The PDK used here is ASAP7 with modified .lib files: the timing, capacitance and power values were changed, while the .lef, .gds and wire RC files are unchanged. All results below are for the modified .lib, and differ from what the original PDK gives.

===== config.mk =====
export PLATFORM = asap7
export DESIGN_NAME = maluma_issuer_flat
export DESIGN_NICKNAME = d
export VERILOG_FILES = /design/src/rtl/maluma_issuer_if.sv /design/src/rtl/maluma_issuer.sv /design/src/flat_wrapper.sv
export SDC_FILE = /design/constraint.sdc
export NUM_CORES = 1
export LEC_CHECK = 0
export ABC_AREA = 1
export BUFFER_PORTS_ARGS = -buffer_cell BUFx2_ASAP7_75t_R
export CAP_MARGIN = 10
export CORE_MARGIN = 1.5
export CORE_UTILIZATION = 60
export CORNER = TC
export DETAILED_ROUTE_END_ITERATION = 8
export MAX_ROUTING_LAYER = M5
export PLACE_DENSITY = 0.82
export SETUP_SLACK_MARGIN = 2.0
export SLEW_MARGIN = 15
export SYNTH_ARGS = -nofsm -noshare
export SYNTH_HDL_FRONTEND = slang
export SYNTH_SLANG_ARGS = --single-unit
export TC_NLDM_LIB_FILES = /design/modified/asap7sc7p5t_AO_RVT_TT_nldm_211120.lib /design/modified/asap7sc7p5t_INVBUF_RVT_TT_nldm_220122.lib /design/modified/asap7sc7p5t_OA_RVT_TT_nldm_211120.lib /design/modified/asap7sc7p5t_SIMPLE_RVT_TT_nldm_211120.lib /design/modified/asap7sc7p5t_SEQ_RVT_TT_nldm_220123.lib

===== constraint.sdc =====
# times in ps, capacitances in fF
create_clock -name clk -period 1228 [get_ports clk]
set_input_delay 184.2 -clock clk [delete_from_list [all_inputs] [get_ports clk]]
set_output_delay 184.2 -clock clk [all_outputs]
set_load 2 [all_outputs]

===== src/rtl/maluma_issuer_if.sv =====
// Request / ALU / response bundle for the maluma_issuer sequencer.
// slave: the issuer itself. master: the environment (request source, ALU, response sink).
interface maluma_issuer_if;
  logic        req_valid;
  logic        req_ready;
  logic [31:0] req_a;
  logic [31:0] req_b;
  logic [2:0]  req_op;
  logic        req_mode;
  logic        req_round;
  logic [3:0]  req_tag;

  logic        alu_rst;
  logic        alu_start;
  logic [31:0] alu_op_a;
  logic [31:0] alu_op_b;
  logic [2:0]  alu_op_code;
  logic        alu_mode_fp;
  logic        alu_round_mode;
  logic [31:0] alu_result;
  logic        alu_valid_out;
  logic [4:0]  alu_flags;

  logic        rsp_valid;
  logic [31:0] rsp_result;
  logic [4:0]  rsp_flags;
  logic [3:0]  rsp_tag;
  logic        rsp_timeout;
  logic        rsp_ready;

  logic        busy;

  modport slave (
    input  req_valid, req_a, req_b, req_op, req_mode, req_round, req_tag,
    output req_ready,
    output alu_rst, alu_start, alu_op_a, alu_op_b, alu_op_code, alu_mode_fp, alu_round_mode,
    input  alu_result, alu_valid_out, alu_flags,
    output rsp_valid, rsp_result, rsp_flags, rsp_tag, rsp_timeout,
    input  rsp_ready,
    output busy
  );

  modport master (
    output req_valid, req_a, req_b, req_op, req_mode, req_round, req_tag,
    input  req_ready,
    input  alu_rst, alu_start, alu_op_a, alu_op_b, alu_op_code, alu_mode_fp, alu_round_mode,
    output alu_result, alu_valid_out, alu_flags,
    input  rsp_valid, rsp_result, rsp_flags, rsp_tag, rsp_timeout,
    output rsp_ready,
    input  busy
  );
endinterface


===== src/rtl/maluma_issuer.sv =====
// maluma_issuer: queues FP requests in a small FIFO and sequences them one at a
// time through an external ALU (reset pulse, settle, start pulse, wait with
// timeout), returning one response per request with tag echo.
module maluma_issuer #(
  parameter int unsigned DEPTH          = 4,
  parameter int unsigned TIMEOUT_CYCLES = 64
) (
  input  logic            clk,
  input  logic            rst_n,
  maluma_issuer_if.slave  bus
);

  localparam int unsigned PW = (DEPTH > 1) ? $clog2(DEPTH) : 1;
  localparam int unsigned CW = $clog2(DEPTH + 1);
  localparam int unsigned TW = $clog2(TIMEOUT_CYCLES + 1);

  localparam logic [31:0] NAN_SINGLE = 32'h7FC0_0000;
  localparam logic [31:0] NAN_HALF   = 32'h0000_7E00;
  localparam logic [4:0]  FLAGS_NAN  = 5'b01000;

  typedef enum logic [2:0] {
    IDLE    = 3'd0,
    RST_ALU = 3'd1,
    SETTLE  = 3'd2,
    START   = 3'd3,
    WAIT    = 3'd4,
    RESP    = 3'd5
  } state_e;

  typedef struct packed {
    logic [31:0] a;
    logic [31:0] b;
    logic [2:0]  op;
    logic        mode;
    logic        round;
    logic [3:0]  tag;
  } req_t;

  state_e state_q, state_d;

  req_t          mem_q [DEPTH];
  logic [PW-1:0] wr_ptr_q, wr_ptr_d;
  logic [PW-1:0] rd_ptr_q, rd_ptr_d;
  logic [CW-1:0] count_q, count_d;
  logic          ready_en_q, ready_en_d;

  logic [31:0]   op_a_q, op_a_d;
  logic [31:0]   op_b_q, op_b_d;
  logic [2:0]    op_code_q, op_code_d;
  logic          mode_q, mode_d;
  logic          round_q, round_d;
  logic [3:0]    tag_q, tag_d;

  logic [TW-1:0] tmo_cnt_q, tmo_cnt_d;
  logic [31:0]   res_q, res_d;
  logic [4:0]    flags_q, flags_d;
  logic          timeout_q, timeout_d;

  logic          req_ready;
  logic          push;
  logic          pop;
  logic          tmo_hit;
  req_t          head;
  req_t          wr_data;

  assign req_ready = ready_en_q && (count_q < CW'(DEPTH));
  assign push      = bus.req_valid && req_ready;
  assign pop       = (state_q == IDLE) && (count_q != '0);
  assign tmo_hit   = (tmo_cnt_q == TW'(TIMEOUT_CYCLES - 1));
  assign head      = mem_q[rd_ptr_q];

  assign wr_data.a     = bus.req_a;
  assign wr_data.b     = bus.req_b;
  assign wr_data.op    = bus.req_op;
  assign wr_data.mode  = bus.req_mode;
  assign wr_data.round = bus.req_round;
  assign wr_data.tag   = bus.req_tag;

  // FIFO storage: written on push only, contents are don't-care while empty
  always_ff @(posedge clk) begin
    if (push) begin
      mem_q[wr_ptr_q] <= wr_data;
    end
  end

  // State register
  always_ff @(posedge clk or negedge rst_n) begin
    if (!rst_n) begin
      state_q <= IDLE;
    end else begin
      state_q <= state_d;
    end
  end

  // Next-state logic; unsupported ops bypass the ALU entirely
  always_comb begin
    state_d = state_q;
    unique case (state_q)
      IDLE: begin
        if (pop) begin
          state_d = head.op[2] ? RESP : RST_ALU;
        end
      end
      RST_ALU: state_d = SETTLE;
      SETTLE:  state_d = START;
      START:   state_d = WAIT;
      WAIT: begin
        if (bus.alu_valid_out || tmo_hit) begin
          state_d = RESP;
        end
      end
      RESP: begin
        if (bus.rsp_ready) begin
          state_d = IDLE;
        end
      end
      default: state_d = IDLE;
    endcase
  end

  // Outputs decoded from state; alu_rst also follows the external reset
  always_comb begin
    bus.alu_rst   = !rst_n || (state_q == RST_ALU);
    bus.alu_start = (state_q == START);
    bus.rsp_valid = (state_q == RESP);
    bus.busy      = (state_q != IDLE) || (count_q != '0);
    bus.req_ready = req_ready;
  end

  assign bus.alu_op_a       = op_a_q;
  assign bus.alu_op_b       = op_b_q;
  assign bus.alu_op_code    = op_code_q;
  assign bus.alu_mode_fp    = mode_q;
  assign bus.alu_round_mode = round_q;
  assign bus.rsp_result     = res_q;
  assign bus.rsp_flags      = flags_q;
  assign bus.rsp_tag        = tag_q;
  assign bus.rsp_timeout    = timeout_q;

  // FIFO bookkeeping, operand capture, timeout counting and response capture
  always_comb begin
    wr_ptr_d   = wr_ptr_q;
    rd_ptr_d   = rd_ptr_q;
    count_d    = count_q;
    ready_en_d = 1'b1;
    op_a_d     = op_a_q;
    op_b_d     = op_b_q;
    op_code_d  = op_code_q;
    mode_d     = mode_q;
    round_d    = round_q;
    tag_d      = tag_q;
    tmo_cnt_d  = tmo_cnt_q;
    res_d      = res_q;
    flags_d    = flags_q;
    timeout_d  = timeout_q;

    // DEPTH is a power of two, so pointer wrap is the natural overflow
    if (push) begin
      wr_ptr_d = wr_ptr_q + PW'(1);
    end
    if (pop) begin
      rd_ptr_d = rd_ptr_q + PW'(1);
    end
    unique case ({push, pop})
      2'b10:   count_d = count_q + CW'(1);
      2'b01:   count_d = count_q - CW'(1);
      default: count_d = count_q;
    endcase

    if (pop) begin
      op_a_d    = head.mode ? head.a : {16'h0000, head.a[15:0]};
      op_b_d    = head.mode ? head.b : {16'h0000, head.b[15:0]};
      op_code_d = head.op;
      mode_d    = head.mode;
      round_d   = head.round;
      tag_d     = head.tag;
      if (head.op[2]) begin
        res_d     = head.mode ? NAN_SINGLE : NAN_HALF;
        flags_d   = FLAGS_NAN;
        timeout_d = 1'b0;
      end
    end

    if (state_q == START) begin
      tmo_cnt_d = '0;
    end

    // A result arriving on the timeout cycle still wins
    if (state_q == WAIT) begin
      tmo_cnt_d = tmo_cnt_q + TW'(1);
      if (bus.alu_valid_out) begin
        res_d     = mode_q ? bus.alu_result : {16'h0000, bus.alu_result[15:0]};
        flags_d   = bus.alu_flags;
        timeout_d = 1'b0;
      end else if (tmo_hit) begin
        res_d     = mode_q ? NAN_SINGLE : NAN_HALF;
        flags_d   = FLAGS_NAN;
        timeout_d = 1'b1;
      end
    end
  end

  // Datapath and FIFO control registers
  always_ff @(posedge clk or negedge rst_n) begin
    if (!rst_n) begin
      wr_ptr_q   <= '0;
      rd_ptr_q   <= '0;
      count_q    <= '0;
      ready_en_q <= 1'b0;
      op_a_q     <= '0;
      op_b_q     <= '0;
      op_code_q  <= '0;
      mode_q     <= 1'b0;
      round_q    <= 1'b0;
      tag_q      <= '0;
      tmo_cnt_q  <= '0;
      res_q      <= '0;
      flags_q    <= '0;
      timeout_q  <= 1'b0;
    end else begin
      wr_ptr_q   <= wr_ptr_d;
      rd_ptr_q   <= rd_ptr_d;
      count_q    <= count_d;
      ready_en_q <= ready_en_d;
      op_a_q     <= op_a_d;
      op_b_q     <= op_b_d;
      op_code_q  <= op_code_d;
      mode_q     <= mode_d;
      round_q    <= round_d;
      tag_q      <= tag_d;
      tmo_cnt_q  <= tmo_cnt_d;
      res_q      <= res_d;
      flags_q    <= flags_d;
      timeout_q  <= timeout_d;
    end
  end

endmodule


===== src/flat_wrapper.sv =====
// flat-port wrapper written by rule: the top's interface ports become plain ports
module maluma_issuer_flat 
#(
  parameter int unsigned DEPTH          = 4,
  parameter int unsigned TIMEOUT_CYCLES = 64
)
  (clk, rst_n, bus_req_valid, bus_req_a, bus_req_b, bus_req_op, bus_req_mode, bus_req_round, bus_req_tag, bus_req_ready, bus_alu_rst, bus_alu_start, bus_alu_op_a, bus_alu_op_b, bus_alu_op_code, bus_alu_mode_fp, bus_alu_round_mode, bus_alu_result, bus_alu_valid_out, bus_alu_flags, bus_rsp_valid, bus_rsp_result, bus_rsp_flags, bus_rsp_tag, bus_rsp_timeout, bus_rsp_ready, bus_busy);
  maluma_issuer_if bus_i ();
  input  logic clk;
  input  logic rst_n;
  input wire logic [$bits(bus_i.req_valid)-1:0] bus_req_valid;
  input wire logic [$bits(bus_i.req_a)-1:0] bus_req_a;
  input wire logic [$bits(bus_i.req_b)-1:0] bus_req_b;
  input wire logic [$bits(bus_i.req_op)-1:0] bus_req_op;
  input wire logic [$bits(bus_i.req_mode)-1:0] bus_req_mode;
  input wire logic [$bits(bus_i.req_round)-1:0] bus_req_round;
  input wire logic [$bits(bus_i.req_tag)-1:0] bus_req_tag;
  output wire logic [$bits(bus_i.req_ready)-1:0] bus_req_ready;
  output wire logic [$bits(bus_i.alu_rst)-1:0] bus_alu_rst;
  output wire logic [$bits(bus_i.alu_start)-1:0] bus_alu_start;
  output wire logic [$bits(bus_i.alu_op_a)-1:0] bus_alu_op_a;
  output wire logic [$bits(bus_i.alu_op_b)-1:0] bus_alu_op_b;
  output wire logic [$bits(bus_i.alu_op_code)-1:0] bus_alu_op_code;
  output wire logic [$bits(bus_i.alu_mode_fp)-1:0] bus_alu_mode_fp;
  output wire logic [$bits(bus_i.alu_round_mode)-1:0] bus_alu_round_mode;
  input wire logic [$bits(bus_i.alu_result)-1:0] bus_alu_result;
  input wire logic [$bits(bus_i.alu_valid_out)-1:0] bus_alu_valid_out;
  input wire logic [$bits(bus_i.alu_flags)-1:0] bus_alu_flags;
  output wire logic [$bits(bus_i.rsp_valid)-1:0] bus_rsp_valid;
  output wire logic [$bits(bus_i.rsp_result)-1:0] bus_rsp_result;
  output wire logic [$bits(bus_i.rsp_flags)-1:0] bus_rsp_flags;
  output wire logic [$bits(bus_i.rsp_tag)-1:0] bus_rsp_tag;
  output wire logic [$bits(bus_i.rsp_timeout)-1:0] bus_rsp_timeout;
  input wire logic [$bits(bus_i.rsp_ready)-1:0] bus_rsp_ready;
  output wire logic [$bits(bus_i.busy)-1:0] bus_busy;
  assign bus_i.req_valid = bus_req_valid;
  assign bus_i.req_a = bus_req_a;
  assign bus_i.req_b = bus_req_b;
  assign bus_i.req_op = bus_req_op;
  assign bus_i.req_mode = bus_req_mode;
  assign bus_i.req_round = bus_req_round;
  assign bus_i.req_tag = bus_req_tag;
  assign bus_req_ready = bus_i.req_ready;
  assign bus_alu_rst = bus_i.alu_rst;
  assign bus_alu_start = bus_i.alu_start;
  assign bus_alu_op_a = bus_i.alu_op_a;
  assign bus_alu_op_b = bus_i.alu_op_b;
  assign bus_alu_op_code = bus_i.alu_op_code;
  assign bus_alu_mode_fp = bus_i.alu_mode_fp;
  assign bus_alu_round_mode = bus_i.alu_round_mode;
  assign bus_i.alu_result = bus_alu_result;
  assign bus_i.alu_valid_out = bus_alu_valid_out;
  assign bus_i.alu_flags = bus_alu_flags;
  assign bus_rsp_valid = bus_i.rsp_valid;
  assign bus_rsp_result = bus_i.rsp_result;
  assign bus_rsp_flags = bus_i.rsp_flags;
  assign bus_rsp_tag = bus_i.rsp_tag;
  assign bus_rsp_timeout = bus_i.rsp_timeout;
  assign bus_i.rsp_ready = bus_rsp_ready;
  assign bus_busy = bus_i.busy;
  maluma_issuer #(.DEPTH(DEPTH), .TIMEOUT_CYCLES(TIMEOUT_CYCLES)) u_core (.clk(clk), .rst_n(rst_n), .bus(bus_i));
endmodule

===== asap7_excerpts/config.mk =====
# From asap7/config.mk (excerpt)
# A value set with ?= is a default, which the design's own settings replace.
export DONT_USE_CELLS          = *x1p*_ASAP7* *xp*_ASAP7*
export DONT_USE_CELLS          += SDF* ICG*
export IO_PLACER_H             ?= M4
export IO_PLACER_V             ?= M5
export MIN_ROUTING_LAYER       ?= M2
export MIN_CLK_ROUTING_LAYER   ?= M4
export MAX_ROUTING_LAYER       ?= M7

===== asap7_excerpts/tech.lef =====
# From asap7/lef/asap7_tech_1x_201209.lef (excerpt)
LAYER M1
  TYPE ROUTING ;
  DIRECTION VERTICAL ;
  PITCH 0.036 ;
  WIDTH 0.018 ;
END M1
LAYER M2
  TYPE ROUTING ;
  DIRECTION HORIZONTAL ;
  WIDTH 0.018 ;
  PITCH 0.045 0.036 ;
END M2
LAYER M3
  TYPE ROUTING ;
  DIRECTION VERTICAL ;
  PITCH 0.036 ;
  WIDTH 0.018 ;
END M3
LAYER M4
  TYPE ROUTING ;
  DIRECTION HORIZONTAL ;
  PITCH 0.048 ;
  WIDTH 0.024 ;
END M4
LAYER M5
  TYPE ROUTING ;
  DIRECTION VERTICAL ;
  PITCH 0.048 ;
  WIDTH 0.024 ;
END M5
LAYER M6
  TYPE ROUTING ;
  DIRECTION HORIZONTAL ;
  PITCH 0.064 ;
  WIDTH 0.032 ;
END M6
LAYER M7
  TYPE ROUTING ;
  DIRECTION VERTICAL ;
  PITCH 0.064 ;
  WIDTH 0.032 ;
  TYPE ROUTING ;
  DIRECTION VERTICAL ;
END M7
# From asap7/lef/asap7sc7p5t_28_R_1x_220121a.lef (excerpt)
SITE asap7sc7p5t
  CLASS CORE ;
  SIZE 0.054 BY 0.270 ;
END asap7sc7p5t

===== asap7_excerpts/setRC.tcl =====
# From asap7/setRC.tcl (excerpt)
# Resistance in kohm and capacitance in fF, per um of wire. Final timing uses extracted values instead.
set_layer_rc -layer M2 -resistance 4.62311E-02 -capacitance 1.84542E-01
set_layer_rc -layer M3 -resistance 3.63251E-02 -capacitance 1.53955E-01
set_layer_rc -layer M4 -resistance 2.03083E-02 -capacitance 1.89434E-01
set_layer_rc -layer M5 -resistance 1.93005E-02 -capacitance 1.71593E-01
set_layer_rc -layer M6 -resistance 1.18619E-02 -capacitance 1.76146E-01
set_layer_rc -layer M7 -resistance 1.25311E-02 -capacitance 1.47030E-01
set_wire_rc -signal -resistance 3.23151E-02 -capacitance 1.73323E-01
set_wire_rc -clock -resistance 5.13971E-02 -capacitance 1.44549E-01

===== asap7_excerpts/modified/cells.lib =====
/* modified .lib (not the original values) */
/* Excerpt of the modified library that the flow read. Cells: for some kinds of gate, the type with
   the most total area after synthesis of run 1. Some cells of the worst setup path after layout of
   run 1 are included. Some of that path's arcs have their delay table, with only the index points
   near the path's slews and loads. The other tables are samples, cut to their first index points.
   Units and nominal conditions, the same in each file, are given once. Other cells, attributes and
   tables are omitted. */
/* /design/modified/asap7sc7p5t_AO_RVT_TT_nldm_211120.lib (modified) */
library (asap7sc7p5t_AO_RVT_TT_nldm_211120) {
  delay_model : table_lookup;
  capacitive_load_unit (1,ff);
  leakage_power_unit : "1pW";
  time_unit : "1ps";
  voltage_unit : "1V";
  nom_voltage : 0.7;
  lu_table_template (delay_template_7x7_x1) {
    variable_1 : input_net_transition;
    variable_2 : total_output_net_capacitance;
  }
  power_lut_template (power_template_7x7_x1) {
    variable_1 : input_transition_time;
    variable_2 : total_output_net_capacitance;
  }
  cell (AO21x1_ASAP7_75t_R) {
    area : 0.08748;
    leakage_power () {
      value : 95.8531;
    }
    pin (Y) {
      direction : output;
      function : "(A1 * A2) + (B)";
      timing () {
        related_pin : "A1";
        timing_sense : positive_unate;
        timing_type : combinational;
        cell_rise (delay_template_7x7_x1) {
          index_1 ("5, 10, 20");
          index_2 ("0.72, 1.44, 2.88");
          values ( \
            "23.8965, 28.5867, 37.1094", \
            "25.4843, 30.1723, 38.6872", \
            "28.401, 33.094, 41.6262" \
          );
        }
      }
      internal_power () {
        related_pin : "B";
        when : "(!A1 * !A2)";
        rise_power (power_template_7x7_x1) {
          index_1 ("5, 10");
          index_2 ("0.72, 1.44, 2.88");
          values ( \
            "0.137458, 0.142971, 0.147485", \
            "0.1318, 0.137002, 0.141682" \
          );
        }
      }
    }
    pin (A1) {
      direction : input;
      capacitance : 0.772875;
    }
    pin (A2) {
      direction : input;
      capacitance : 0.792328;
    }
    pin (B) {
      direction : input;
      capacitance : 0.793324;
    }
  }
}
/* /design/modified/asap7sc7p5t_INVBUF_RVT_TT_nldm_220122.lib (modified) */
library (asap7sc7p5t_INVBUF_RVT_TT_nldm_211120) {
  lu_table_template (delay_template_7x7_x1) {
    variable_1 : input_net_transition;
    variable_2 : total_output_net_capacitance;
  }
  cell (BUFx2_ASAP7_75t_R) {
    area : 0.0729;
    leakage_power () {
      value : 99.591;
    }
    pin (Y) {
      direction : output;
      function : "A";
      timing () {
        related_pin : "A";
        timing_sense : positive_unate;
        timing_type : combinational;
        cell_rise (delay_template_7x7_x1) {
          index_1 ("80, 160, 320");
          index_2 ("1.44, 2.88");
          values ( \
            "69.951, 76.976", \
            "89.3, 96.9396", \
            "113.763, 122.613" \
          );
        }
      }
    }
    pin (A) {
      direction : input;
      capacitance : 0.705248;
    }
  }
  cell (INVx1_ASAP7_75t_R) {
    area : 0.04374;
    leakage_power () {
      value : 52.6936;
    }
    pin (Y) {
      direction : output;
      function : "!A";
      timing () {
        related_pin : "A";
        timing_sense : negative_unate;
        timing_type : combinational;
        cell_rise (delay_template_7x7_x1) {
          index_1 ("40, 80, 160");
          index_2 ("11.52, 23.04");
          values ( \
            "115.649, 199.426", \
            "144.213, 227.606", \
            "196.285, 284.913" \
          );
        }
      }
    }
    pin (A) {
      direction : input;
      capacitance : 0.681921;
    }
  }
}
/* /design/modified/asap7sc7p5t_OA_RVT_TT_nldm_211120.lib (modified) */
library (asap7sc7p5t_OA_RVT_TT_nldm_211120) {
  lu_table_template (delay_template_7x7_x1) {
    variable_1 : input_net_transition;
    variable_2 : total_output_net_capacitance;
  }
  cell (OA21x2_ASAP7_75t_R) {
    area : 0.10206;
    leakage_power () {
      value : 87.1328;
    }
    pin (Y) {
      direction : output;
      function : "(A1 * B) + (A2 * B)";
      timing () {
        related_pin : "A1";
        timing_sense : positive_unate;
        timing_type : combinational;
        cell_rise (delay_template_7x7_x1) {
          index_1 ("5, 10, 20");
          index_2 ("1.44, 2.88, 5.76");
          values ( \
            "32.8144, 38.5518, 48.5099", \
            "35.1805, 40.914, 50.8597", \
            "40.3304, 45.9768, 55.94" \
          );
        }
      }
    }
    pin (A1) {
      direction : input;
      capacitance : 0.732183;
    }
    pin (A2) {
      direction : input;
      capacitance : 0.772056;
    }
    pin (B) {
      direction : input;
      capacitance : 0.755903;
    }
  }
}
/* /design/modified/asap7sc7p5t_SIMPLE_RVT_TT_nldm_211120.lib (modified) */
library (asap7sc7p5t_SIMPLE_RVT_TT_nldm_211120) {
  lu_table_template (delay_template_7x7_x1) {
    variable_1 : input_net_transition;
    variable_2 : total_output_net_capacitance;
  }
  power_lut_template (power_template_7x7_x1) {
    variable_1 : input_transition_time;
    variable_2 : total_output_net_capacitance;
  }
  cell (AND3x1_ASAP7_75t_R) {
    area : 0.08748;
    leakage_power () {
      value : 67.5092;
    }
    pin (Y) {
      direction : output;
      function : "(A * B * C)";
      timing () {
        related_pin : "A";
        timing_sense : positive_unate;
        timing_type : combinational;
        cell_rise (delay_template_7x7_x1) {
          index_1 ("5, 10");
          index_2 ("0.72, 1.44");
          values ( \
            "32.6358, 38.2715", \
            "34.5665, 40.2728" \
          );
        }
      }
    }
    pin (A) {
      direction : input;
      capacitance : 0.837452;
    }
    pin (B) {
      direction : input;
      capacitance : 0.785281;
    }
    pin (C) {
      direction : input;
      capacitance : 0.784252;
    }
  }
  cell (NAND2x1_ASAP7_75t_R) {
    area : 0.08748;
    leakage_power () {
      value : 52.0042;
    }
    pin (Y) {
      direction : output;
      function : "(!A) + (!B)";
      timing () {
        related_pin : "A";
        timing_sense : negative_unate;
        timing_type : combinational;
        cell_rise (delay_template_7x7_x1) {
          index_1 ("5, 10");
          index_2 ("0.72, 1.44");
          values ( \
            "12.0374, 15.4759", \
            "14.0273, 17.5786" \
          );
        }
      }
    }
    pin (A) {
      direction : input;
      capacitance : 1.0595;
    }
    pin (B) {
      direction : input;
      capacitance : 1.05965;
    }
  }
  cell (NOR2x1_ASAP7_75t_R) {
    area : 0.08748;
    leakage_power () {
      value : 84.5247;
    }
    pin (Y) {
      direction : output;
      function : "(!A * !B)";
      timing () {
        related_pin : "A";
        timing_sense : negative_unate;
        timing_type : combinational;
        cell_rise (delay_template_7x7_x1) {
          index_1 ("5, 10");
          index_2 ("0.72, 1.44, 2.88");
          values ( \
            "10.9205, 14.2217, 20.7252", \
            "12.6897, 16.017, 22.5543" \
          );
        }
      }
      internal_power () {
        related_pin : "B";
        rise_power (power_template_7x7_x1) {
          index_1 ("5, 10");
          index_2 ("0.72, 1.44, 2.88");
          values ( \
            "0.278259, 0.283712, 0.287631", \
            "0.269437, 0.277828, 0.280156" \
          );
        }
      }
    }
    pin (A) {
      direction : input;
      capacitance : 1.2517;
    }
    pin (B) {
      direction : input;
      capacitance : 1.27147;
    }
  }
  cell (OR3x1_ASAP7_75t_R) {
    area : 0.08748;
    leakage_power () {
      value : 51.369;
    }
    pin (Y) {
      direction : output;
      function : "(A) + (B) + (C)";
      timing () {
        related_pin : "A";
        timing_sense : positive_unate;
        timing_type : combinational;
        cell_rise (delay_template_7x7_x1) {
          index_1 ("5, 10");
          index_2 ("0.72, 1.44");
          values ( \
            "15.4335, 18.9834", \
            "17.3773, 20.9205" \
          );
        }
      }
    }
    pin (A) {
      direction : input;
      capacitance : 0.567849;
    }
    pin (B) {
      direction : input;
      capacitance : 0.53094;
    }
    pin (C) {
      direction : input;
      capacitance : 0.531214;
    }
  }
  cell (TIEHIx1_ASAP7_75t_R) {
    area : 0.04374;
    leakage_power () {
      value : 0.710235;
    }
    pin (H) {
      direction : output;
      function : "1";
    }
  }
  cell (XOR2x2_ASAP7_75t_R) {
    area : 0.16038;
    leakage_power () {
      value : 174.685;
    }
    pin (Y) {
      direction : output;
      function : "(A * !B) + (!A * B)";
      timing () {
        related_pin : "A";
        timing_sense : positive_unate;
        timing_type : combinational;
        when : "!B";
        cell_rise (delay_template_7x7_x1) {
          index_1 ("5, 10, 20");
          index_2 ("1.44, 2.88");
          values ( \
            "25.3091, 29.6014", \
            "26.6344, 30.9238", \
            "29.092, 33.3613" \
          );
        }
      }
    }
    pin (A) {
      direction : input;
      capacitance : 1.08659;
    }
    pin (B) {
      direction : input;
      capacitance : 1.147;
    }
  }
}
/* /design/modified/asap7sc7p5t_SEQ_RVT_TT_nldm_220123.lib (modified) */
library (asap7sc7p5t_SEQ_RVT_TT_nldm_220123) {
  lu_table_template (delay_template_7x7) {
    variable_1 : input_net_transition;
    variable_2 : total_output_net_capacitance;
  }
  power_lut_template (passive_power_template_7x1) {
    variable_1 : input_transition_time;
  }
  cell (DFFASRHQNx1_ASAP7_75t_R) {
    area : 0.37908;
    pin (QN) {
      direction : output;
      function : "IQN";
      timing () {
        related_pin : "CLK";
        timing_sense : non_unate;
        timing_type : rising_edge;
        cell_fall (delay_template_7x7) {
          index_1 ("20, 40, 80");
          index_2 ("5.76, 11.52");
          values ( \
            "101.17, 126.684", \
            "107.863, 133.394", \
            "117.568, 143.103" \
          );
        }
      }
    }
    pin (CLK) {
      direction : input;
      capacitance : 0.555479;
    }
    pin (D) {
      direction : input;
      capacitance : 0.674015;
    }
    pin (RESETN) {
      direction : input;
      capacitance : 0.887748;
    }
    pin (SETN) {
      direction : input;
      capacitance : 1.29534;
    }
    ff (IQN,IQNN) {
      clear : "!SETN";
      clocked_on : "CLK";
      next_state : "!D";
      preset : "!RESETN";
    }
  }
  cell (DFFHQNx1_ASAP7_75t_R) {
    area : 0.2916;
    leakage_power () {
      value : 165.411;
    }
    pin (QN) {
      direction : output;
      function : "IQN";
    }
    pin (CLK) {
      direction : input;
      capacitance : 0.569683;
      internal_power () {
        when : "(!D * !QN)";
        fall_power (passive_power_template_7x1) {
          index_1 ("5, 10");
          values ( \
            "0.659913, 0.655966" \
          );
        }
      }
    }
    pin (D) {
      direction : input;
      capacitance : 0.670586;
    }
    ff (IQN,IQNN) {
      clocked_on : "CLK";
      next_state : "!D";
    }
  }
}

# results with the modified .lib
# Use of the excerpt's cells after synthesis of run 1
[synth_cell_usage]
columns = ["cell", "n", "total_area_um2"]
rows = [
  ["DFFHQNx1", 292, 85.147],
  ["DFFASRHQNx1", 129, 48.901],
  ["NOR2x1", 403, 35.254],
  ["AO21x1", 364, 31.843],
  ["NAND2x1", 290, 25.369],
  ["INVx1", 348, 15.222],
  ["AND3x1", 129, 11.285],
  ["OA21x2", 74, 7.552],
  ["BUFx2", 81, 5.905],
  ["OR3x1", 39, 3.412],
  ["XOR2x2", 6, 0.962],
  ["TIEHIx1", 1, 0.044],
  ["other types (19)", 188, 21.039],
  ["all cells", 2344, 291.935],
]

# Worst setup path after layout of run 1, arc by arc
# With extracted wires. A load is pins plus wire; the timer also models wire resistance, so a delay can differ from the table's value at that load.
[layout_path_start]
path_type = "reg2out"
launch_clock_arrival_ps = 217.7
[layout_arcs]
columns = ["cell", "arc", "edge_in_out", "input_wire_delay_ps", "input_slew_ps", "fanout", "output_load_fF", "cell_delay_ps", "out_arrival_ps"]
rows = [
  ["DFFASRHQNx1", "CLK -> QN", "rise -> fall", 0.0, 42.0, 9, 8.33, 118.5, 336.2],
  ["INVx1", "A -> Y", "fall -> rise", 0.6, 91.3, 12, 12.49, 156.6, 493.4],
  ["BUFx2", "A -> Y", "rise -> rise", 4.1, 234.1, 1, 2.24, 105.1, 602.6],
]
[layout_capture]
t_arrival_ps = 602.8
required_ps = 1043.8
path_slack_ps = 441.0

# results with the modified .lib
==> metrics.csv, run 1 <==
stage,metric,value,unit
detailed_routing,postRouteWirelength,5600,µm
timing,grt_setup_unrepaired,no,
setup_path,slowest_stage,INVx1_ASAP7_75t_R,
setup_path,crit_buf_inv,2,
final_layout,most_common_cell_after_layout_fill_and_taps_aside,NOR2x1_ASAP7_75t_R,
synthesis,ys_top_cells_by_area,"DFFHQNx1_ASAP7_75t_R 29%, DFFASRHQNx1_ASAP7_75t_R 17%, NOR2x1_ASAP7_75t_R 12%",
setup_path,rr_worst_depth,7,
min_path,hold_path.class,input pin to flop,
cts,cts_hold_repair.buffers,16,
die,die_area,628,µm²
min_path,worstHoldEndpoint,u_core.mem_q[2][32],
cts,post_cts_resize_count,0,
setup_path,timing.setup.critical_path_class,flop to primary output,
timing,timing_max_transition_violations_final,0,
placed_design,place_congestion,0.594,
setup_path,critical_path_required,1044,ps
detailed_routing,detail-route-antenna-nets,0,
cts,root_buffer,BUFx8_ASAP7_75t_R,
detailed_routing,drt-initial-drc-count,362,
global_route,first_pass_grt_wire_length,8880,µm
power_and_ir_drop,power_switching_share,36.3,%
die,die_h,25.1,µm
global_route,grt_remaining_overflow,0,
setup_path,r2r_end,u_core.bus.alu_op_a[12],
setup_path,critical_path.reg2reg.startpoint,u_core.rd_ptr_q[1],
timing,tns,0,ps
global_route,first_global_vias,17944,
cts,htree_levels,1,
detailed_routing,drtPass1Iterations,4,
final_layout,num-nets-final,2750,
synthesis,ys_async_sr_fraction,30.6,%
min_path,holdCritStartpoint,bus_req_b[23],
die,boundaryPins,231,
synthesis,yosys_most_used_dff,DFFHQNx1_ASAP7_75t_R,
cts,cts_post_setup_buffers_inserted,0,
power_and_ir_drop,power.leakage,180,nW
placed_design,buffer_ports.inserted,230,
cts,tritoncts_clock_tree,built,
min_path,hold-path-cell-count,2,
timing,tightest_slew,259,ps
synthesis,synthesis.area,292,µm²
power_and_ir_drop,p_per_area,7640,nW/µm²
power_and_ir_drop,share_clk_of_total_power,13.1,%
setup_path,critPathCaptureType,primary output,
final_layout,layout-drive-gt1-share,17.6,%
die,initial_util,60.6,%
timing,period_share,64.1,%
final_layout,fill_cells,2506,
synthesis,synth_seq_area_share,45.9,%
setup_path,crit_chain,"INVx1, BUFx2",
cts,cts_buffers,20,
setup_path,start_kind,flop,
global_route,grt_usage,13.9,%
synthesis,synth.avg_cell_area,0.125,µm²
detailed_routing,wl_per_cell,1.99,µm
flow_run,max_cap_violations,0,
setup_path,timing.critical_path.arrival,603,ps
synthesis,yosys_register_bits,421,
cts,max-clock-path-buffers,3,
run_status,outcome,"finished, final reports clean",
placed_design,place.detailed.hpwl,3760,µm
die,die_w,25.1,µm
power_and_ir_drop,comb_power_share,48.0,%
timing,final_period_minus_worst_setup_slack,787,ps
timing,final_hold_viol_count,0,
final_layout,utilization,66.7,%
cts,sink_count_of_the_clock_tree,421,
timing,setup_viol,0,
final_layout,area_delta_synth_final,10.2,%
setup_path,path_delay_family,buffers and inverters,
timing,timing.max_slew.rel_slack,19.0,%
setup_path,worstPathMaxFanout,12,
detailed_routing,drt_drc_violations_left,0,
synthesis,cells_after_synthesis,2344,
setup_path,maximum_cell_stage_delay_along_the_critical_path,157,ps
die,core_area,482,µm²
detailed_routing,route.detailed.vias_per_inst,6.75,
power_and_ir_drop,power.ir.vdd_worst,4.03,mV
die,std_cell_rows,81,
setup_path,critical_path_cell_count,2,
timing,achievable-frequency,1270,MHz
power_and_ir_drop,power_switching,0.891,mW
cts,worstSkewPairLatency,218,ps
final_layout,antennaDiodeCount,0,
timing,post_route_skew,20.5,ps
global_route,grt_max_degree,63,
synthesis,ys_warn_count,1,
detailed_routing,route.vias.total,18986,
power_and_ir_drop,p_int,1.57,mW
synthesis,synth_top_area_share,29.2,%
synthesis,synth_cell_types,31,
synthesis,synth_area_leader_cell,DFFHQNx1_ASAP7_75t_R,
cts,path_clk_slew,44,ps
setup_path,setup.reg_to_reg.worst_slack,470,ps
power_and_ir_drop,power.share.sequential,38.9,%
final_layout,mostFrequentLayoutCells,"403 x NOR2x1_ASAP7_75t_R, 364 x AO21x1_ASAP7_75t_R, 349 x INVx1_ASAP7_75t_R, 292 x DFFHQNx1_ASAP7_75t_R, 290 x NAND2x1_ASAP7_75t_R",
==> area by class of cell <==
| class | count | area, µm² | area share [%] |
|---|---|---|---|
| Sequential cell | 421 | 134 | 41.7 |
| Multi-Input combinational cell | 1425 | 130 | 40.3 |
| Timing Repair Buffer | 287 | 23.1 | 7.17 |
| Inverter | 350 | 15.5 | 4.81 |
| Clock buffer | 28 | 7.93 | 2.47 |
| Tie cell | 130 | 5.69 | 1.77 |
| Tap cell | 162 | 4.72 | 1.47 |
| Clock inverter | 8 | 1.06 | 0.331 |
==> power groups by stage <==
| stage | combinational [mW] | clock, mW | sequential [mW] |
|---|---|---|---|
| finish | 1.18 | 0.322 | 0.955 |
| global route | 1.23 | 0.336 | 0.966 |
| CTS | 1.18 | 0.324 | 0.955 |
| detailed placement | 1.17 | 0 | 0.978 |
| global placement | 1.16 | 0 | 0.976 |
| floorplan | 1.06 | 0 | 0.959 |
==> stage by stage <==
stage / power, mW / hold slack (ps) / cell area (µm²) / setup slack, ps / instances
2_1_floorplan: 2.01 / 74.9 / 298 / 662 / 2473
3_3_place_gp: 2.13 / 77.5 / 310 / 486 / 2748
3_5_place_dp: 2.15 / 77.5 / 310 / 511 / 2749
4_1_cts: 2.46 / 0.000444 / 321 / 439 / 2801
5_1_grt: 2.53 / 0.150 / 322 / 424 / 2811
6_report: 2.46 / 9.05 / 322 / 441 / 2811
==> per-layer routing <==
metal / vias up / part of all wire (%) / routed length, µm / GRT usage, %
M7: - / 0 / 0 / -
M6: 0 / 0 / 0 / -
M5: 0 / 3.3 / 184 / 2.15
M4: 184 / 10 / 558 / 2.33
M3: 990 / 49 / 2730 / 22.1
M2: 10133 / 38 / 2130 / 25.3
M1: 7679 / - / - / -
==> logic make-up (layout without fill, tap and decap cells) <==
| logic type | Yosys count | after routing | synth area share [%] |
|---|---|---|---|
| DFF | 421 | 421 | 45.9 |
| other | 1 | 130 | 0.0150 |
| buffers and inverters | 497 | 673 | 9.66 |
| and+or+nand+nor | 937 | 937 | 28.7 |
| AOI/OAI and AO/OA | 482 | 482 | 15.4 |
| xor gates and xnor gates | 6 | 6 | 0.330 |
==> registers in the layout, indices dropped and copies added (netlist names) <==
register / cells
u_core.bus.alu_op_code: 3
u_core.bus.alu_op_b: 32
u_core.state_q: 3
u_core.bus.rsp_tag: 4
u_core.bus.alu_round_mode: 1
u_core.bus.rsp_timeout: 1
u_core.bus.alu_op_a: 32
u_core.bus.rsp_flags: 5
u_core.count_q: 3
u_core.rd_ptr_q: 2
u_core.bus.alu_mode_fp: 1
u_core.wr_ptr_q: 2
u_core.ready_en_q: 1
u_core.tmo_cnt_q: 7
u_core.mem_q: 292
u_core.bus.rsp_result: 32
==> Yosys cell counts (3+ instances only) <==
cell type                number
AND2x2_ASAP7_75t_R           16
AND3x1_ASAP7_75t_R          129
AO21x1_ASAP7_75t_R          364
AOI21x1_ASAP7_75t_R           3
BUFx2_ASAP7_75t_R            81
BUFx3_ASAP7_75t_R            43
BUFx4f_ASAP7_75t_R           15
BUFx6f_ASAP7_75t_R            6
DFFASRHQNx1_ASAP7_75t_R     129
DFFHQNx1_ASAP7_75t_R        292
INVx1_ASAP7_75t_R           348
NAND2x1_ASAP7_75t_R         290
NAND2x2_ASAP7_75t_R           3
NAND3x1_ASAP7_75t_R          13
NOR2x1_ASAP7_75t_R          403
NOR2x2_ASAP7_75t_R            6
OA21x2_ASAP7_75t_R           74
OAI21x1_ASAP7_75t_R          27
OAI22x1_ASAP7_75t_R          12
OR2x2_ASAP7_75t_R            34
OR3x1_ASAP7_75t_R            39
XOR2x2_ASAP7_75t_R            6
==> worst max path at each step <==
stage                            from                   endpoint
4_1_cts        u_core.bus.alu_mode_fp            bus_alu_mode_fp
3_5_place_dp            bus_req_valid        u_core.mem_q[1][60]
2_1_floorplan       bus_alu_valid_out  u_core.bus.rsp_result[15]
3_3_place_gp       u_core.rd_ptr_q[0]     u_core.bus.alu_op_a[2]
5_1_grt        u_core.bus.alu_mode_fp            bus_alu_mode_fp
6_report       u_core.bus.alu_mode_fp            bus_alu_mode_fp
(Power assumes the default switching activity.)
==> run 2, diff against run 1 <==
--- a/config.mk
+++ b/config.mk
@@ -5,15 +5,15 @@
 export SDC_FILE = /design/constraint.sdc
 export NUM_CORES = 1
 export LEC_CHECK = 0
-export ABC_AREA = 1
+export ABC_AREA = 0
 export BUFFER_PORTS_ARGS = -buffer_cell BUFx2_ASAP7_75t_R
 export CAP_MARGIN = 10
 export CORE_MARGIN = 1.5
-export CORE_UTILIZATION = 60
+export CORE_UTILIZATION = 59
 export CORNER = TC
 export DETAILED_ROUTE_END_ITERATION = 8
 export MAX_ROUTING_LAYER = M5
-export PLACE_DENSITY = 0.82
+export PLACE_DENSITY = 0.81
 export SETUP_SLACK_MARGIN = 2.0
 export SLEW_MARGIN = 15
 export SYNTH_ARGS = -nofsm -noshare
==> constraint.sdc (replaced) <==
# times in ps, capacitances in fF
create_clock -name clk -period 800 [get_ports clk]
set_input_delay 120 -clock clk [delete_from_list [all_inputs] [get_ports clk]]
set_output_delay 120 -clock clk [all_outputs]
set_load 2 [all_outputs]
# results with the modified .lib
==> run 2 against run 1 <==
  * Wire length is 5.1% higher
  * Die area is 5.7% lower
  * Clock-buffer cell count stayed put
  * Sequential power is 61% higher
  * Critical path depth is 4 higher
  * First-iteration DRC count is 58% higher
  * Sequential share of layout area is 1.3 points higher
  * Combinational power is 46% higher
  * Critical endpoint is now u_core.bus.rsp_result[28]
==> metrics.csv, run 2 <==
stage,metric,value,unit,change
run_status,outcome,"finished, final reports clean",,
detailed_routing,drtPass1Iterations,4,,unchanged
cts,max-clock-path-buffers,3,,unchanged
power_and_ir_drop,power.leakage,172,nW,-4.6%
global_route,grt_usage,15.2,%,+1.3 points
detailed_routing,route.detailed.vias_per_inst,7.34,,+8.7%
placed_design,buffer_ports.inserted,230,,unchanged
setup_path,worstPathMaxFanout,53,,+41
synthesis,ys_top_cells_by_area,"DFFHQNx1_ASAP7_75t_R 32%, DFFASRHQNx1_ASAP7_75t_R 18%, AO21x1_ASAP7_75t_R 11%",,
min_path,hold_path.class,input pin to flop,,
detailed_routing,detail-route-antenna-nets,0,,unchanged
final_layout,largest_register_ffs,292,,unchanged
die,core_area,448,µm²,-7.0%
power_and_ir_drop,share_clk_of_total_power,12.9,%,-0.2 points
timing,setup_viol,0,,unchanged
synthesis,synth_seq_area_share,49.9,%,+4.0 points
detailed_routing,postRouteWirelength,5880,µm,+5.1%
power_and_ir_drop,power_switching_share,34.9,%,-1.4 points
power_and_ir_drop,comb_power_share,45.9,%,-2.1 points
timing,final_critical_path_setup_slack,57.6,ps,-383 ps
final_layout,antennaDiodeCount,0,,unchanged
power_and_ir_drop,fin_total_pwr,3.75,mW,+52%
synthesis,yosys_register_bits,421,,unchanged
cts,root_buffer,BUFx8_ASAP7_75t_R,,
timing,final_hold_viol_count,0,,unchanged
setup_path,timing.setup.critical_path_class,flop to flop,,
timing,period_share,92.8,%,
power_and_ir_drop,power.ir.vdd_worst,4.77,mV,+18%
synthesis,ys_top_cells_by_count,"341 x AO21x1_ASAP7_75t_R, 292 x DFFHQNx1_ASAP7_75t_R, 247 x NOR2x1_ASAP7_75t_R, 212 x INVx1_ASAP7_75t_R, 177 x NAND2x1_ASAP7_75t_R",,
final_layout,fin_cells,2614,,-7.0%
timing,achievable-frequency,1350,MHz,
detailed_routing,wl_m3,2920,µm,+7.0%
cts,sink_count_of_the_clock_tree,421,,unchanged
timing,grt_setup_unrepaired,no,,
setup_path,start_kind,flop,,
final_layout,utilization,69.6,%,+2.9 points
setup_path,critical_path_required,998,ps,-46 ps
setup_path,timing.critical_path.arrival,940,ps,+337 ps
detailed_routing,drt-initial-drc-count,573,,+58%
final_layout,num-nets-final,2559,,-6.9%
synthesis,ys_async_sr_fraction,30.6,%,unchanged
detailed_routing,route.vias.total,19191,,+1.1%
synthesis,synth_cell_types,35,,+13%
cts,path_clk_slew,44,ps,about the same
detailed_routing,drt_drc_violations_left,0,,unchanged
timing,timing.max_slew.rel_slack,18.2,%,-0.77 points
synthesis,cells_after_synthesis,1949,,-17%
flow_run,max_cap_violations,0,,unchanged
global_route,grt_remaining_overflow,0,,unchanged
timing,whs,8.01,ps,-1.04 ps
timing,post_route_skew,23.8,ps,+3.32 ps
synthesis,synth_top_area_share,31.7,%,+2.5 points
final_layout,mostFrequentLayoutCells,"447 x BUFx2_ASAP7_75t_R, 341 x AO21x1_ASAP7_75t_R, 292 x DFFHQNx1_ASAP7_75t_R, 247 x NOR2x1_ASAP7_75t_R, 213 x INVx1_ASAP7_75t_R",,
die,std_cell_rows,78,,-3.7%
final_layout,area_delta_synth_final,16.1,%,
global_route,first_pass_grt_wire_length,9220,µm,+3.8%
die,die_area,592,µm²,-5.7%
global_route,first_global_vias,17940,,-0.022%
cts,tritoncts_clock_tree,built,,
final_layout,fill_cells,2172,,-13%
die,die_w,24.3,µm,-2.9%
synthesis,synth.avg_cell_area,0.138,µm²,+11%
power_and_ir_drop,power.share.sequential,41.2,%,+2.3 points
die,die_h,24.3,µm,-2.9%
cts,worstSkewPairLatency,220,ps,+2 ps
cts,htree_levels,1,,unchanged
synthesis,synth.most_common_cell,AO21x1_ASAP7_75t_R,,
placed_design,place.detailed.hpwl,3710,µm,-1.3%
final_layout,layout.cell_area.non_filler,312,µm²,-3.0%
synthesis,synth_area_leader_cell,DFFHQNx1_ASAP7_75t_R,,
cts,cts_buffers,20,,unchanged
setup_path,critPathCaptureType,flop,,
detailed_routing,m4_wirelength,668,µm,+20%
power_and_ir_drop,p_per_area,12000,nW/µm²,+57%
timing,tightest_slew,262,ps,+2.46 ps
power_and_ir_drop,p_int,2.44,mW,+56%
placed_design,dp.cells,2357,,-14%
die,boundaryPins,231,,unchanged
timing,timing_max_transition_violations_final,0,,unchanged
power_and_ir_drop,power_switching,1.31,mW,+47%
final_layout,largest-register,u_core.mem_q,,
timing,final_period_minus_worst_setup_slack,742,ps,
synthesis,synthesis.area,269,µm²,-8.0%
final_layout,most_common_cell_after_layout_fill_and_taps_aside,BUFx2_ASAP7_75t_R,,
placed_design,place_congestion,0.615,,+3.6%
synthesis,yosys_most_used_dff,DFFHQNx1_ASAP7_75t_R,,
detailed_routing,detail_route.wirelength.m2,2110,µm,-0.99%
final_layout,layout-drive-gt1-share,29.1,%,+12 points
synthesis,ys_warn_count,1,,unchanged
timing,tns,0,ps,unchanged
placed_design,detailedPlace.worstSlack,95.4,ps,-416 ps
detailed_routing,wl_per_cell,2.25,µm,+13%
global_route,grt_max_degree,67,,+6.3%
die,initial_util,59.9,%,-0.66 points
placed_design,placed_area,287,µm²,-7.5%
run 2: cell types whose count changed after synthesis, moves of 22 or more:
cell / delta
NOR2x1_ASAP7_75t_R: -156
INVx1_ASAP7_75t_R: -136
NAND2x1_ASAP7_75t_R: -113
OA211x2_ASAP7_75t_R: +110
AND3x1_ASAP7_75t_R: -72
OA21x2_ASAP7_75t_R: -47
AO221x1_ASAP7_75t_R: +40
AND4x1_ASAP7_75t_R: +35
OR2x2_ASAP7_75t_R: -32
AO32x1_ASAP7_75t_R: +31
OR3x1_ASAP7_75t_R: -26
AO21x1_ASAP7_75t_R: -23
AOI21x1_ASAP7_75t_R: +23
OAI21x1_ASAP7_75t_R: -22
run 2: cells by family (layout without fill, tap and decap cells):
group           Yosys count  count (layout)  share of synthesized area [%]
buf+inv                 360             740                           8.49
xor+xnor                  8               8                          0.478
compound gates          584             584                           22.0
flops                   421             421                           49.9
simple gates            575             575                           19.1
other cells               1             130                         0.0163
run 2: per-layer routing:
metal / up-vias / GRT usage (%) / part of all wire (%)
M6: 0 / - / 0
M4: 152 / 2.66 / 11
M3: 1287 / 25.0 / 50
M1: 7350 / - / -
M7: - / - / 0
M2: 10402 / 26.7 / 36
M5: 0 / 2.36 / 3.1
run 2: final cells by class:
class | instances | area (µm²) | share of cell area, %
inverters | 214 | 9.52 | 3.05
well taps | 156 | 4.55 | 1.46
repair buffers | 490 | 38.0 | 12.2
tie cells | 130 | 5.69 | 1.82
clock inverters | 8 | 0.598 | 0.192
flip-flops and latches | 421 | 134 | 43.0
multi-input cells | 1167 | 112 | 35.8
clock buffers | 28 | 7.79 | 2.50
run 2: what timing repair did:
action	4_1_cts	5_1_grt
hold endpoints to repair	368	4
hold buffers	215	4
setup buffers	0	0
run 2: power by group through the flow:
stage,combinational [mW],sequential [mW],clock (mW)
after floorplan,1.49,1.55,0
after global placement,1.66,1.57,0
after detailed placement,1.68,1.58,0
after CTS,1.71,1.54,0.486
after global routing,1.79,1.56,0.504
final,1.72,1.54,0.484
run 2: path summary, 6_finish.rpt:
path	startpoint	slack (ps)	end	cells past startpoint
worst max-delay path	u_core.rd_ptr_q[1]	58	u_core.bus.rsp_result[28]	6
worst min-delay path	bus_req_a[22]	8	u_core.mem_q[3][63]	4
worst max register to register	u_core.rd_ptr_q[1]	58	u_core.bus.rsp_result[28]	6
worst min register to register	u_core.bus.rsp_flags[3]	82	u_core.bus.rsp_flags[3]	1
max in group asynchronous	rst_n	684	u_core.bus.alu_op_a[31]	3
min in group asynchronous	rst_n	15	u_core.bus.rsp_result[25]	3
run 2: worst max-delay path: stages, from the launching register on:
cell and delay, ps:
DFFASRHQNx1_ASAP7_75t_R 113, BUFx6f_ASAP7_75t_R 123, OA211x2_ASAP7_75t_R 140, OAI21x1_ASAP7_75t_R 126, BUFx3_ASAP7_75t_R 129, NAND2x1_ASAP7_75t_R 21, AO32x1_ASAP7_75t_R 50
==> run 3, diff against run 2 <==
==> constraint.sdc (replaced) <==
# times in ps, capacitances in fF
create_clock -name clk -period 800 [get_ports clk]
set_input_delay 120 -clock clk [delete_from_list [all_inputs] [get_ports clk]]
set_output_delay 120 -clock clk [all_outputs]
set_load 0.5 [all_outputs]
# results with the modified .lib
==> run 3 against run 2 <==
  * Non-clock buffer count is 4 higher
  * Flip-flop and latch count did not move
  * Total power shrank 1.1%
  * Clock-buffer cell count increased by 1
  * Via count down 0.41%
  * Register-to-register slack improved by 51 ps
  * Global-route usage decreased by 0.086 points
  * Final cell count grew 0.11%
  * Maximum frequency grew 7.3%
  * Worst hold slack better by 2.0 ps
  * Combinational power is 2% lower
  * Critical path depth stayed put
==> metrics.csv, run 3 (synthesis gave the netlist of run 2 again) <==
stage,metric,value,unit,change
final_layout,fill_cells,2161,,-0.51%
timing,setup_viol,0,,unchanged
die,die_area,592,µm²,unchanged
power_and_ir_drop,power.share.sequential,41.6,%,+0.4 points
final_layout,antennaDiodeCount,0,,unchanged
global_route,first_global_vias,17724,,-1.2%
detailed_routing,postRouteWirelength,5880,µm,about the same
run_status,outcome,"finished, final reports clean",,
die,core_area,448,µm²,unchanged
die,std_cell_rows,78,,unchanged
power_and_ir_drop,p_per_area,11900,nW/µm²,-1.2%
timing,grt_setup_unrepaired,no,,
final_layout,largest_register_ffs,292,,unchanged
detailed_routing,wl_per_cell,2.25,µm,-0.17%
timing,whs,10.1,ps,+2.04 ps
placed_design,placed_area,287,µm²,about the same
final_layout,fin_cells,2617,,+0.11%
detailed_routing,drt_drc_violations_left,0,,unchanged
flow_run,max_cap_violations,0,,unchanged
placed_design,dp.cells,2357,,unchanged
cts,cts_buffers,20,,unchanged
cts,path_clk_slew,44,ps,about the same
placed_design,place.detailed.hpwl,3680,µm,-0.62%
setup_path,critPathCaptureType,flop,,
global_route,first_pass_grt_wire_length,9160,µm,-0.65%
power_and_ir_drop,fin_total_pwr,3.70,mW,-1.1%
timing,timing_max_transition_violations_final,0,,unchanged
setup_path,start_kind,flop,,
power_and_ir_drop,share_clk_of_total_power,13.1,%,+0.2 points
setup_path,worstPathMaxFanout,20,,-62%
die,die_w,24.3,µm,unchanged
final_layout,layout.cell_area.non_filler,312,µm²,about the same
detailed_routing,route.detailed.vias_per_inst,7.30,,-0.52%
timing,post_route_skew,22.1,ps,-1.70 ps
power_and_ir_drop,power.ir.vdd_worst,5.29,mV,+11%
final_layout,layout-drive-gt1-share,29.2,%,+0.086 points
cts,cts_hold_repair.buffers,221,,+2.8%
power_and_ir_drop,power_switching_share,34.1,%,-0.76 points
timing,tns,0,ps,unchanged
global_route,grt_max_degree,67,,unchanged
final_layout,utilization,69.7,%,about the same
timing,final_critical_path_setup_slack,108,ps,+50.7 ps
setup_path,timing.critical_path.arrival,889,ps,-51 ps
min_path,hold_path.class,input pin to flop,,
final_layout,most_common_cell_after_layout_fill_and_taps_aside,BUFx2_ASAP7_75t_R,,
cts,tritoncts_clock_tree,built,,
timing,period_share,86.5,%,-6.3 points
power_and_ir_drop,comb_power_share,45.3,%,-0.6 points
timing,final_hold_viol_count,0,,unchanged
placed_design,detailedPlace.worstSlack,138,ps,+42.7 ps
cts,cts_post_setup_buffers_inserted,0,,unchanged
timing,tightest_slew,253,ps,-8.20 ps
final_layout,mostFrequentLayoutCells,"449 x BUFx2_ASAP7_75t_R, 341 x AO21x1_ASAP7_75t_R, 292 x DFFHQNx1_ASAP7_75t_R, 247 x NOR2x1_ASAP7_75t_R, 213 x INVx1_ASAP7_75t_R",,
die,initial_util,59.9,%,unchanged
global_route,grt_usage,15.1,%,-0.086 points
final_layout,num-nets-final,2563,,+0.16%
cts,htree_levels,1,,unchanged
detailed_routing,drt-initial-drc-count,593,,+3.5%
final_layout,area_delta_synth_final,16.2,%,about the same
setup_path,critical_path_required,998,ps,about the same
timing,final_period_minus_worst_setup_slack,692,ps,-50.7 ps
placed_design,place_congestion,0.598,,-2.8%
power_and_ir_drop,power.leakage,172,nW,about the same
cts,sink_count_of_the_clock_tree,421,,unchanged
global_route,grt_remaining_overflow,0,,unchanged
timing,achievable-frequency,1450,MHz,+7.3%
setup_path,timing.setup.critical_path_class,flop to flop,,
die,die_h,24.3,µm,unchanged
timing,timing.max_slew.rel_slack,20.8,%,+2.6 points
die,boundaryPins,231,,unchanged
detailed_routing,route.vias.total,19113,,-0.41%
power_and_ir_drop,p_int,2.44,mW,about the same
final_layout,largest-register,u_core.mem_q,,
cts,max-clock-path-buffers,3,,unchanged
cts,root_buffer,BUFx8_ASAP7_75t_R,,
final_layout,multi_input_comb_area,112,µm²,unchanged
cts,worstSkewPairLatency,217,ps,-3 ps
final_layout,seqCellArea,134,µm²,unchanged
detailed_routing,drtPass1Iterations,4,,unchanged
placed_design,buffer_ports.inserted,230,,unchanged
detailed_routing,detail-route-antenna-nets,0,,unchanged
power_and_ir_drop,power_switching,1.26,mW,-3.3%
==> run 3: worst max-delay path, stage by stage, from the launching register on <==
cell	delay [ps]
DFFASRHQNx1_ASAP7_75t_R	109
BUFx3_ASAP7_75t_R	112
OA211x2_ASAP7_75t_R	118
OAI21x1_ASAP7_75t_R	124
BUFx3_ASAP7_75t_R	129
NAND2x1_ASAP7_75t_R	21
AO32x1_ASAP7_75t_R	49
==> run 3: path summary, 6_finish.rpt <==
| check | start | to | slack (ps) | cells after the start |
|---|---|---|---|---|
| setup reg to reg | u_core.rd_ptr_q[1] | u_core.bus.rsp_result[25] | 108 | 6 |
| hold / removal | bus_req_a[8] | u_core.mem_q[3][49] | 10 | 4 |
| max in group asynchronous | rst_n | u_core.bus.alu_op_a[11] | 684 | 3 |
| hold reg to reg | u_core.bus.rsp_flags[3] | u_core.bus.rsp_flags[3] | 81 | 1 |
| min in group asynchronous | rst_n | u_core.bus.alu_op_b[20] | 23 | 3 |
| setup / recovery | u_core.rd_ptr_q[1] | u_core.bus.rsp_result[25] | 108 | 6 |
==> run 3: final cells by class <==
type / instances / area share [%]
clock buffers: 29 / 2.53
repair buffers: 494 / 12.3
tie cells: 130 / 1.82
inverters: 214 / 3.05
clock inverters: 6 / 0.159
flip-flops and latches: 421 / 43.0
well taps: 156 / 1.46
multi-input cells: 1167 / 35.8
==> run 3: layer usage <==
layer	GRT usage [%]	up-vias	wire, µm	share of wire (%)
M7	-	-	0	0
M6	-	0	0	0
M5	2.29	0	185	3.1
M4	2.62	155	709	12
M3	25.1	1291	2940	50
M2	26.3	10310	2050	35
M1	-	7357	-	-
==> run 3: power by group through the flow <==
| stage | sequential (mW) | combinational, mW | clock [mW] |
|---|---|---|---|
| final | 1.54 | 1.68 | 0.485 |
| after global routing | 1.56 | 1.75 | 0.504 |
| after CTS | 1.54 | 1.67 | 0.486 |
| after detailed placement | 1.58 | 1.64 | 0 |
| after global placement | 1.57 | 1.62 | 0 |
| after floorplan | 1.55 | 1.45 | 0 |
